--- src/rtl/bcd_pkg.sv ---
// rtl/bcd_pkg.sv - shared BCD constants and nibble validity helper
package bcd_pkg;
  localparam int          BCD_W   = 4;
  localparam logic [3:0]  BCD_MAX = 4'd9;
  localparam logic [3:0]  BCD_MIN = 4'd0;

  function automatic logic is_bcd(input logic [BCD_W-1:0] nibble);
    return (nibble <= BCD_MAX);
  endfunction
endpackage

--- src/rtl/bcd_digit.sv ---
// rtl/bcd_digit.sv - single BCD digit with load, increment/decrement and carry/borrow out
module bcd_digit
  import bcd_pkg::*;
(
  input  logic             clk,
  input  logic             rst_n,
  input  logic [BCD_W-1:0] rst_val,
  input  logic             inc,
  input  logic             dec,
  input  logic             ld,
  input  logic [BCD_W-1:0] ld_val,
  output logic [BCD_W-1:0] q,
  output logic             co,
  output logic             bo
);

  logic [BCD_W-1:0] r_q;

  // Out-of-range values fall back to a legal digit: 0 on increment, 9 on decrement.
  always_ff @(posedge clk) begin
    if (!rst_n) begin
      r_q <= rst_val;
    end else if (ld) begin
      r_q <= ld_val;
    end else if (inc) begin
      r_q <= (r_q >= BCD_MAX) ? BCD_MIN : r_q + 4'd1;
    end else if (dec) begin
      r_q <= ((r_q == BCD_MIN) || (r_q > BCD_MAX)) ? BCD_MAX : r_q - 4'd1;
    end
  end

  assign q  = r_q;
  assign co = inc & (r_q == BCD_MAX);
  assign bo = dec & (r_q == BCD_MIN);

endmodule

--- src/rtl/bcd_updown_counter.sv ---
// rtl/bcd_updown_counter.sv - multi-digit up/down BCD counter stepped by tick_in rising edges
module bcd_updown_counter
  import bcd_pkg::*;
#(
  parameter int                          NUM_DIGITS  = 4,
  parameter logic [4*NUM_DIGITS-1:0]     RESET_VALUE = '0
) (
  input  logic                        clk,
  input  logic                        rst_n,
  input  logic                        en,
  input  logic                        tick_in,
  input  logic                        up,
  input  logic                        load,
  input  logic [4*NUM_DIGITS-1:0]     load_val,
  output logic [4*NUM_DIGITS-1:0]     count,
  output logic                        wrap,
  output logic                        load_err
);

  logic                  r_tick_q;
  logic                  r_wrap;
  logic                  r_load_err;
  logic                  w_step;
  logic                  w_load_ok;
  logic                  w_ld;
  logic [NUM_DIGITS-1:0] w_inc;
  logic [NUM_DIGITS-1:0] w_dec;
  logic [NUM_DIGITS-1:0] w_co;
  logic [NUM_DIGITS-1:0] w_bo;

  // tick_q resets high so a tick already high at reset release is not an edge.
  always_ff @(posedge clk) begin
    if (!rst_n) begin
      r_tick_q <= 1'b1;
    end else begin
      r_tick_q <= tick_in;
    end
  end

  assign w_step = tick_in & ~r_tick_q & en;

  always_comb begin
    w_load_ok = 1'b1;
    for (int i = 0; i < NUM_DIGITS; i++) begin
      if (!is_bcd(load_val[4*i +: 4])) begin
        w_load_ok = 1'b0;
      end
    end
  end

  assign w_ld = load & w_load_ok;

  genvar g;
  generate
    for (g = 0; g < NUM_DIGITS; g++) begin : g_digit
      if (g == 0) begin : g_lsd
        assign w_inc[g] = w_step & ~load & up;
        assign w_dec[g] = w_step & ~load & ~up;
      end else begin : g_chain
        assign w_inc[g] = w_co[g-1];
        assign w_dec[g] = w_bo[g-1];
      end

      bcd_digit u_digit (
        .clk     (clk),
        .rst_n   (rst_n),
        .rst_val (RESET_VALUE[4*g +: 4]),
        .inc     (w_inc[g]),
        .dec     (w_dec[g]),
        .ld      (w_ld),
        .ld_val  (load_val[4*g +: 4]),
        .q       (count[4*g +: 4]),
        .co      (w_co[g]),
        .bo      (w_bo[g])
      );
    end
  endgenerate

  // A carry/borrow out of the top digit is the wrap event.
  always_ff @(posedge clk) begin
    if (!rst_n) begin
      r_wrap     <= 1'b0;
      r_load_err <= 1'b0;
    end else begin
      r_wrap     <= w_co[NUM_DIGITS-1] | w_bo[NUM_DIGITS-1];
      r_load_err <= load & ~w_load_ok;
    end
  end

  assign wrap     = r_wrap;
  assign load_err = r_load_err;

endmodule

--- config.mk ---
export PLATFORM = asap7
export DESIGN_NAME = bcd_updown_counter
export DESIGN_NICKNAME = d
export VERILOG_FILES = /design/src/rtl/bcd_pkg.sv /design/src/rtl/bcd_digit.sv /design/src/rtl/bcd_updown_counter.sv
export SDC_FILE = /design/constraint.sdc
export NUM_CORES = 1
export LEC_CHECK = 0
export ABC_AREA = 1
export BUFFER_PORTS_ARGS = -buffer_cell BUFx3_ASAP7_75t_R
export CAP_MARGIN = 5
export CELL_PAD_IN_SITES_DETAIL_PLACEMENT = 0
export CELL_PAD_IN_SITES_GLOBAL_PLACEMENT = 2
export CORE_AREA = 2 2 12.2 12.4
export CORNER = BC
export CTS_CLUSTER_SIZE = 24
export DETAILED_ROUTE_END_ITERATION = 10
export DIE_AREA = 0 0 14.2 14.4
export PLACE_DENSITY = 0.78
export SYNTH_ARGS = -nofsm -noshare
export SYNTH_HDL_FRONTEND = slang
export SYNTH_SLANG_ARGS = --single-unit
--- constraint.sdc ---
# times in ps, capacitances in fF
create_clock -name clk -period 240 [get_ports clk]
set_input_delay 24 -clock clk [delete_from_list [all_inputs] [get_ports clk]]
set_output_delay 24 -clock clk [all_outputs]
set_load 0.5 [all_outputs]
==> results.md, run 1 <==
Timing:
- For the pin with the worst max-slew slack, the measured transition is 61.4 ps.
- The time the final worst path needs with I/O delays and setup is 207 ps.
- The worst path meets setup with approximately 33 ps of slack.
- The fmax is 4820 MHz.
- The number of pins with negative max-slew slack in the final report was 0.
- Setup repair after global routing left no endpoint under its margin.
- The worst setup skew after layout is ~3.7 ps.
- Measured against its own limit, the worst slew margin works out to 0.808.
- The setup total negative slack is 0 ps.
- The total count of hold-check failures in the final report is 0.
- The final-report setup violation count is 0.
- The fraction of the cycle the final worst path needs is 0.864.
- The worst hold slack after final layout is 8.16 ps.

Layout:
- The number of diodes added for antenna fixing is 0.
- The share of cells above drive strength 1 is 0.334.
- The utilization after layout is 0.358.
- Compared with the post-synthesis result, the final layout area differs by 20.2%.
- After the flow finishes, the layout carries non-filler instances totaling 385.
- The net count of the finished layout is between 300 and 400.
- Summing all non-filler instances in the final layout gives an area of 36.1 um^2.

CTS:
- The TritonCTS clock tree is done.
- The clock-pin slew on the worst setup and hold paths is around 32 ps.
- The number of resized instances in the post-cts repair step is 0.
- The clock net in this run drives a total of 19 sinks.
- The clock root buffer is BUFx2.
- The number of post-CTS setup repair buffers is 0.
- Clock tree synthesis inserted a total of 3 buffers.
- The worst-skew pair later-pin latency is 37 ps.
- In this run the number of H-tree levels came out at 1.
- The clock passes through at most 2 buffers.

Synth:
- After synthesis, the mean cell area works out to 0.112 um^2.
- The most frequent cell after synthesis is NAND2x1.
- The cell taking the most area after synthesis is DFFHQNx1.
- After synthesis, the netlist uses 32 different library cells.
- Ranked by instance count, the synthesized netlist is headed by 33 x NAND2x1, 31 x INVx1, 31 x NOR2x1.
- Ranked by total cell area, the synthesized netlist is headed by DFFHQNx1 18%, OAI21x1 11%, NAND2x1 9.6%.
- For this run, the number of Yosys warnings is 1.
- The mapped netlist covers approximately 30 um^2.
- The post-synthesis instance total is 269.
- The share of Yosys cell area claimed by the top area cell type is 0.184.
- Synthesis produced a netlist with a net count of 291.
- The fraction of registers with async set or reset after synthesis is 0.
- The post-synthesis sequential element count is 19.
- The prevailing post-synth register cell is DFFHQNx1.
- The share of the yosys chip area belonging to registers is 0.184.

Placement:
- The congestion estimate from routability-driven global placement came to 0.558.
- Before CTS, the worst setup slack after placement is 31.4 ps.
- The total cell area at the placement stage is roughly 35 um^2.
- The number of buffers added on ports is 39.
- The HPWL after detailed placement is 586 um.
- The number of placed instances, taps included, is 378.

Outcome:
- The flow ran to the end, and the final reports show no timing, DRC or antenna violations.

Floorplanning:
- For this design the top-level I/O count stands at 40.
- The initial standard-cell utilization of the core is 0.298.
- The floorplan die area is 204 um^2.
- The core region is around 100 um^2.
- The die is around 14 um wide.
- Measured along the y axis, the die boundary spans 14.4 um.
- The floorplan has 37 rows.

Worst setup path:
- Among cell families on the critical path, the largest total delay comes from simple AND/OR/NAND/NOR gates.
- The worst setup path is of the register to register kind.
- The largest single stage delay on the critical path is between 50 and 60 ps.
- The required time of the critical path is about 270 ps.
- The combined buffer and inverter count along the critical path is 1.
- The peak fanout along the critical path is 10.
- The slowest cell on the critical path is DFFHQNx1.
- The critical path goes through NAND2x1, NOR2x1, INVx1, NOR3x2, OR4x1, AOI21x1.
- The type of destination of the critical path is a register.
- The data arrival time at the worst-slack endpoint is between 200 and 250 ps.
- The nature of the critical path startpoint is a register.

Route:
- The detailed-route vias per instance is a little under 6.
- The number of vias after detailed routing is 2286.
- The routed wire length per instance is 1.82 um.
- Wires add up to 699 um.
- For this run, design rule violations remaining after detail routing come to 0.
- The starting DRC count in detailed routing is 23.
- The remaining number of nets flagged by the antenna check after routing is 0.
- Before antenna repair, the detailed router went through 2 iterations.

GRT:
- In the global route stage, overall resource usage came out at 0.0423.
- The total overflow left after global routing is 0.
- The wire length of the first global-routing pass is 1.12 mm.
- The pin count of the biggest net entering global routing is 18.
- The via count of the first global-routing pass came to 2220.

Power:
- The power density over the cells is 11000 mW/mm^2.
- The total power of the final layout is 0.398 mW.
- The worst-case IR drop observed on VDD is about 3.0 mV.
- The leakage power is 23.8 nW.

Run:
- Max-cap violations in this run came to 0.

Min path:
- The path type of the worst min-delay path is input port to register.
==> area by class of cell <==
type / instances / area [um^2]
fill: 528 / 64.7
multi-input combinational: 200 / 21.8
sequential: 19 / 5.54
timing repair buffer: 45 / 3.89
tap: 74 / 2.16
inverter: 43 / 2.13
clock buffer: 4 / 0.656
==> logic make-up (layout without fill, tap and decap cells) <==
family	count (synthesis)	count (layout)	synth area share
buf+inv	50	92	0.0917
flops	19	19	0.184
compound gates	82	82	0.306
xor+xnor	3	3	0.0160
simple gates	115	115	0.402
==> placed cells by master, fill, tap and decap left out, types with 3 or more instances in the layout <==
master    instances
OAI21x1          29
BUFx2             6
OA21x2           13
INVx1            31
AND2x2           10
DFFHQNx1         19
NAND2x1          33
INVx3             3
NOR2x1           31
NAND3x1           9
AOI21x1          21
OR4x1             3
BUFx3            42
NOR2x2            6
AND3x1            9
INVx2             8
AO21x1           11
NAND2x2           4
AND4x1            3
XOR2x2            3
==> path summary, 6_finish.rpt <==
kind / start / end / slack, ps / cells past startpoint
setup reg to reg: g_digit[0].u_digit.q[1]$_SDFFE_PN0P_ / g_digit[2].u_digit.q[1]$_SDFFE_PN0P_ / 33 / 6
setup / recovery: g_digit[0].u_digit.q[1]$_SDFFE_PN0P_ / g_digit[2].u_digit.q[1]$_SDFFE_PN0P_ / 33 / 6
hold reg to reg: g_digit[1].u_digit.q[1]$_SDFFE_PN0P_ / g_digit[1].u_digit.q[1]$_SDFFE_PN0P_ / 60 / 3
hold / removal: load_val[4] / g_digit[1].u_digit.q[0]$_SDFFE_PN0P_ / 8 / 4
==> tightest hold or removal path: stages <==
cell,delay [ps]
BUFx3,10
NOR2x1,6
AO21x1,11
AOI21x1,6
==> per-layer routing <==
metal	wire length, um	GRT usage	share of wire	vias up
M2	288	0.0940	0.41	1194
M4	52	0.0151	0.074	30
M7	0	0	0	-
M1	-	-	-	964
M5	27	0.0140	0.039	0
M6	0	0	0	0
M3	331	0.0826	0.47	98
==> power by group <==
group / internal [mW] / switching, mW / total [mW]
combinational: 0.0623 / 0.0787 / 0.141
sequential: 0.127 / 0.00875 / 0.136
clock: 0.0726 / 0.0480 / 0.121
total: 0.262 / 0.135 / 0.398
==> state kept, by name (all words and copies together), names as in the netlist <==
| register | cells |
|---|---|
| g_digit.u_digit.q | 16 |
| load_err | 1 |
| r_tick_q | 1 |
| wrap | 1 |
==> timing repair <==
action / 4_1_cts / 5_1_grt
hold buffers: 3 / 0
hold endpoints to repair: 3 / 0
setup endpoints to repair: 0 / 0
(Power assumes the default switching activity.)
==> run 2, diff against run 1 <==
- REMOVE_ABC_BUFFERS: default -> 1
==> results.md, run 2 (same netlist as run 1, synthesis figures left out) <==
Outcome:
- Result of the run: complete, no violations (unchanged).

Power:
- The power density over the cells is 9560 mW/mm^2 (was 11000 mW/mm^2).
- The combinational fraction of design power is 0.410 (was 0.355).
- The switching part of the total power is 0.378 (was 0.341).
- The proportion of power drawn by flip-flops and latches is 0.400 (was 0.342).
- The internal power came to 0.211 mW (was 0.262 mW).
- The share of power burned in the clock network is 0.190 (was 0.303).
- The leakage power is 23.3 nW (was 23.8 nW).
- The peak ir drop on the vdd network was 1.76 mV (was 3.00 mV).
- The switching power is 0.128 mW (was 0.135 mW).

Worst setup path:
- The nature of the critical path startpoint was a register (unchanged).
- The data arrival time at the worst-slack endpoint is 233 ps (was 234 ps).
- The slowest cell on the critical path was DFFHQNx1 (unchanged).
- The number of gates on the worst path with buffers counted is 7 (was 6).
- Cell-by-cell listing of the critical path: INVx3, NAND2x1, NOR2x1, INVx1, NOR3x2, OR4x1, AOI21x1 (was NAND2x1, NOR2x1, INVx1, NOR3x2, OR4x1, AOI21x1).
- The required time of the critical path is 265 ps (was 266 ps).
- The type of the worst setup path is register to register (unchanged).
- The kind of cell adding the most delay to the critical path is simple AND/OR/NAND/NOR gates (unchanged).
- The peak fanout along the critical path is 10 (unchanged).
- The combined buffer and inverter count along the critical path came to 2 (was 1).
- The maximum single-stage delay on the critical path was 55 ps (was 52 ps).
- The type of destination of the critical path is a register (unchanged).
- The cell count of the worst reg-to-reg path is 7 (was 6).

CTS:
- The number of resized instances in the post-cts repair step is 0 (unchanged).
- The clock root buffer is BUFx2 (unchanged).
- The clock-pin slew on the worst setup and hold paths is 28 ps (was 32 ps).
- The number of post-CTS setup repair buffers is 0 (unchanged).
- The depth of the CTS H-tree is 1 (unchanged).
- The TritonCTS clock tree is done (unchanged).
- The hold buffer count at cts is 0 (was 3).
- The worst-case clock buffer depth is 2 (unchanged).
- The TritonCTS buffer count is 3 (unchanged).
- The worst-skew pair later-pin latency is 36 ps (was 37 ps).
- The clock sink count is 19 (unchanged).

Layout:
- The number of diodes added for antenna fixing was 0 (unchanged).
- The commonest non-fill, non-tap cell in the layout is BUFx3 (unchanged).
- The area of all sequential standard cells is 5.54 um^2 (unchanged).
- The signed area change from the synthesized netlist to the final layout is 18.2% (was 20.2%).
- The utilization after layout is 0.352 (was 0.358).
- The share of cells above drive strength 1 was 0.326 (was 0.334).
- The net count reported at finish is 330 (was 334).
- The combined area of the multi-input logic cells is 21.8 um^2 (unchanged).
- Most used cells in the layout excluding fill and tap cells: 40 x BUFx3, 33 x NAND2x1, 31 x INVx1, 31 x NOR2x1, 29 x OAI21x1 (was 42 x BUFx3, 33 x NAND2x1, 31 x INVx1, 31 x NOR2x1, 29 x OAI21x1).
- The layout filler cell count is 572 (was 528).
- The post-layout instance area was 35.5 um^2 (was 36.1 um^2).
- The number of flip-flops under the largest register name is 16 (unchanged).

Floorplanning:
- The floorplan die area is 204 um^2 (unchanged).
- The core outline area is 101 um^2 (unchanged).
- The width of the die came to 14.2 um (unchanged).
- The height of the die is 14.4 um (unchanged).
- The number of rows created at floorplan is 37 (unchanged).
- The total I/O pin count came to 40 (unchanged).
- The initial standard-cell utilization of the core is 0.298 (unchanged).

Timing:
- The number of pins with negative max-slew slack in the final report came to 0 (unchanged).
- RSZ-0062 raised after global routing: false (unchanged).
- The transition time of the tightest slew-check pin is 64.9 ps (was 61.4 ps).
- The time the final worst path needs with I/O delays and setup is 208 ps (was 207 ps).
- The total count of hold-check failures in the final report came to 0 (unchanged).
- The setup total negative slack is 0 ps (unchanged).
- The worst path setup slack after routing is 32.4 ps (was 32.6 ps).
- The worst setup skew after layout was 3.40 ps (was 3.72 ps).
- The fmax came to 4820 MHz (about the same).
- The final-report setup violation count is 0 (unchanged).
- The fraction of the cycle the final worst path needs is 0.865 (was 0.864).
- The remaining max-slew budget at the tightest pin was 0.797 (was 0.808).
- The worst hold slack after final layout is 1.96 ps (was 8.16 ps).

Route:
- The total routed wirelength was 675 um (was 699 um).
- The starting DRC count in detailed routing was 25 (was 23).
- The first-pass detailed-route iteration total is 3 (was 2).
- The remaining number of nets flagged by the antenna check after routing was 0 (unchanged).
- The detailed-route vias per instance is 5.86 (was 5.94).
- The number of vias after detailed routing is 2234 (was 2286).
- The routed wire length per instance is 1.77 um (was 1.82 um).
- The detailed-route DRC error count came to 0 (unchanged).

GRT:
- The M3 usage was 0.0804 (was 0.0826).
- The pin count of the biggest net entering global routing is 18 (unchanged).
- The layer carrying the most global-route usage is M2 (unchanged).
- The global router's overall resource usage is 0.0410 (was 0.0423).
- The remaining global-route overflow is 0 (unchanged).
- The via count of the first global-routing pass was 2169 (was 2220).
- The M4 capacity usage during global routing is 0.0139 (was 0.0151).
- The M2 track utilization from global routing is 0.0913 (was 0.0940).
- The wire length of the first global-routing pass is 1.09 mm (was 1.12 mm).

Placement:
- The number of buffers added on ports was 39 (unchanged).
- The setup slack after placement is 29.1 ps (was 31.4 ps).
- The final RePlAce weighted congestion came to 0.526 (was 0.558).
- The total half-perimeter wirelength after legalization and detailed placement is 572 um (was 586 um).
- The total cell area at the placement stage came to 35.2 um^2 (was 35.3 um^2).

Min path:
- The cell count of the worst hold path is 2 (was 4).
- The path type of the worst min-delay path was input port to register (unchanged).

Run:
- The number of max-cap violations was 0 (unchanged).
-- run 2: cell type report --
cell class                      instances  area share
Sequential cell                        19       0.156
Inverter                               43      0.0599
Timing Repair Buffer                   41       0.103
Tap cell                               74      0.0607
Multi-Input combinational cell        200       0.613
Clock buffer                            4     0.00821
-- run 2: per-layer routing --
layer | wire length, um | vias to the layer above
M1 | - | 956
M2 | 275 | 1177
M3 | 325 | 80
M4 | 47 | 21
M5 | 26 | 0
M6 | 0 | 0
M7 | 0 | -
-- run 2: worst paths after layout --
path | start | end | slack, ps
worst max-delay path | g_digit[0].u_digit.q[0]$_SDFFE_PN0P_ | g_digit[2].u_digit.q[1]$_SDFFE_PN0P_ | 32
worst min-delay path | tick_in | r_tick_q$_SDFF_PN1_ | 2
worst max register to register | g_digit[0].u_digit.q[0]$_SDFFE_PN0P_ | g_digit[2].u_digit.q[1]$_SDFFE_PN0P_ | 32
worst min register to register | g_digit[1].u_digit.q[1]$_SDFFE_PN0P_ | g_digit[1].u_digit.q[1]$_SDFFE_PN0P_ | 60
-- run 2: stage by stage --
stage               cells  total power [mW]
floorplan             262             0.244
global placement      377             0.281
detailed placement    377             0.281
CTS                   381             0.344
global route          381             0.354
finish                381             0.340
-- run 2: power by group through the flow --
stage          Sequential (mW)  Combinational, mW  Clock, mW
2_1_floorplan            0.140              0.104          0
3_3_place_gp             0.141              0.141          0
3_5_place_dp             0.141              0.140          0
4_1_cts                  0.136              0.141     0.0675
5_1_grt                  0.137              0.147     0.0704
6_report                 0.136              0.139     0.0646
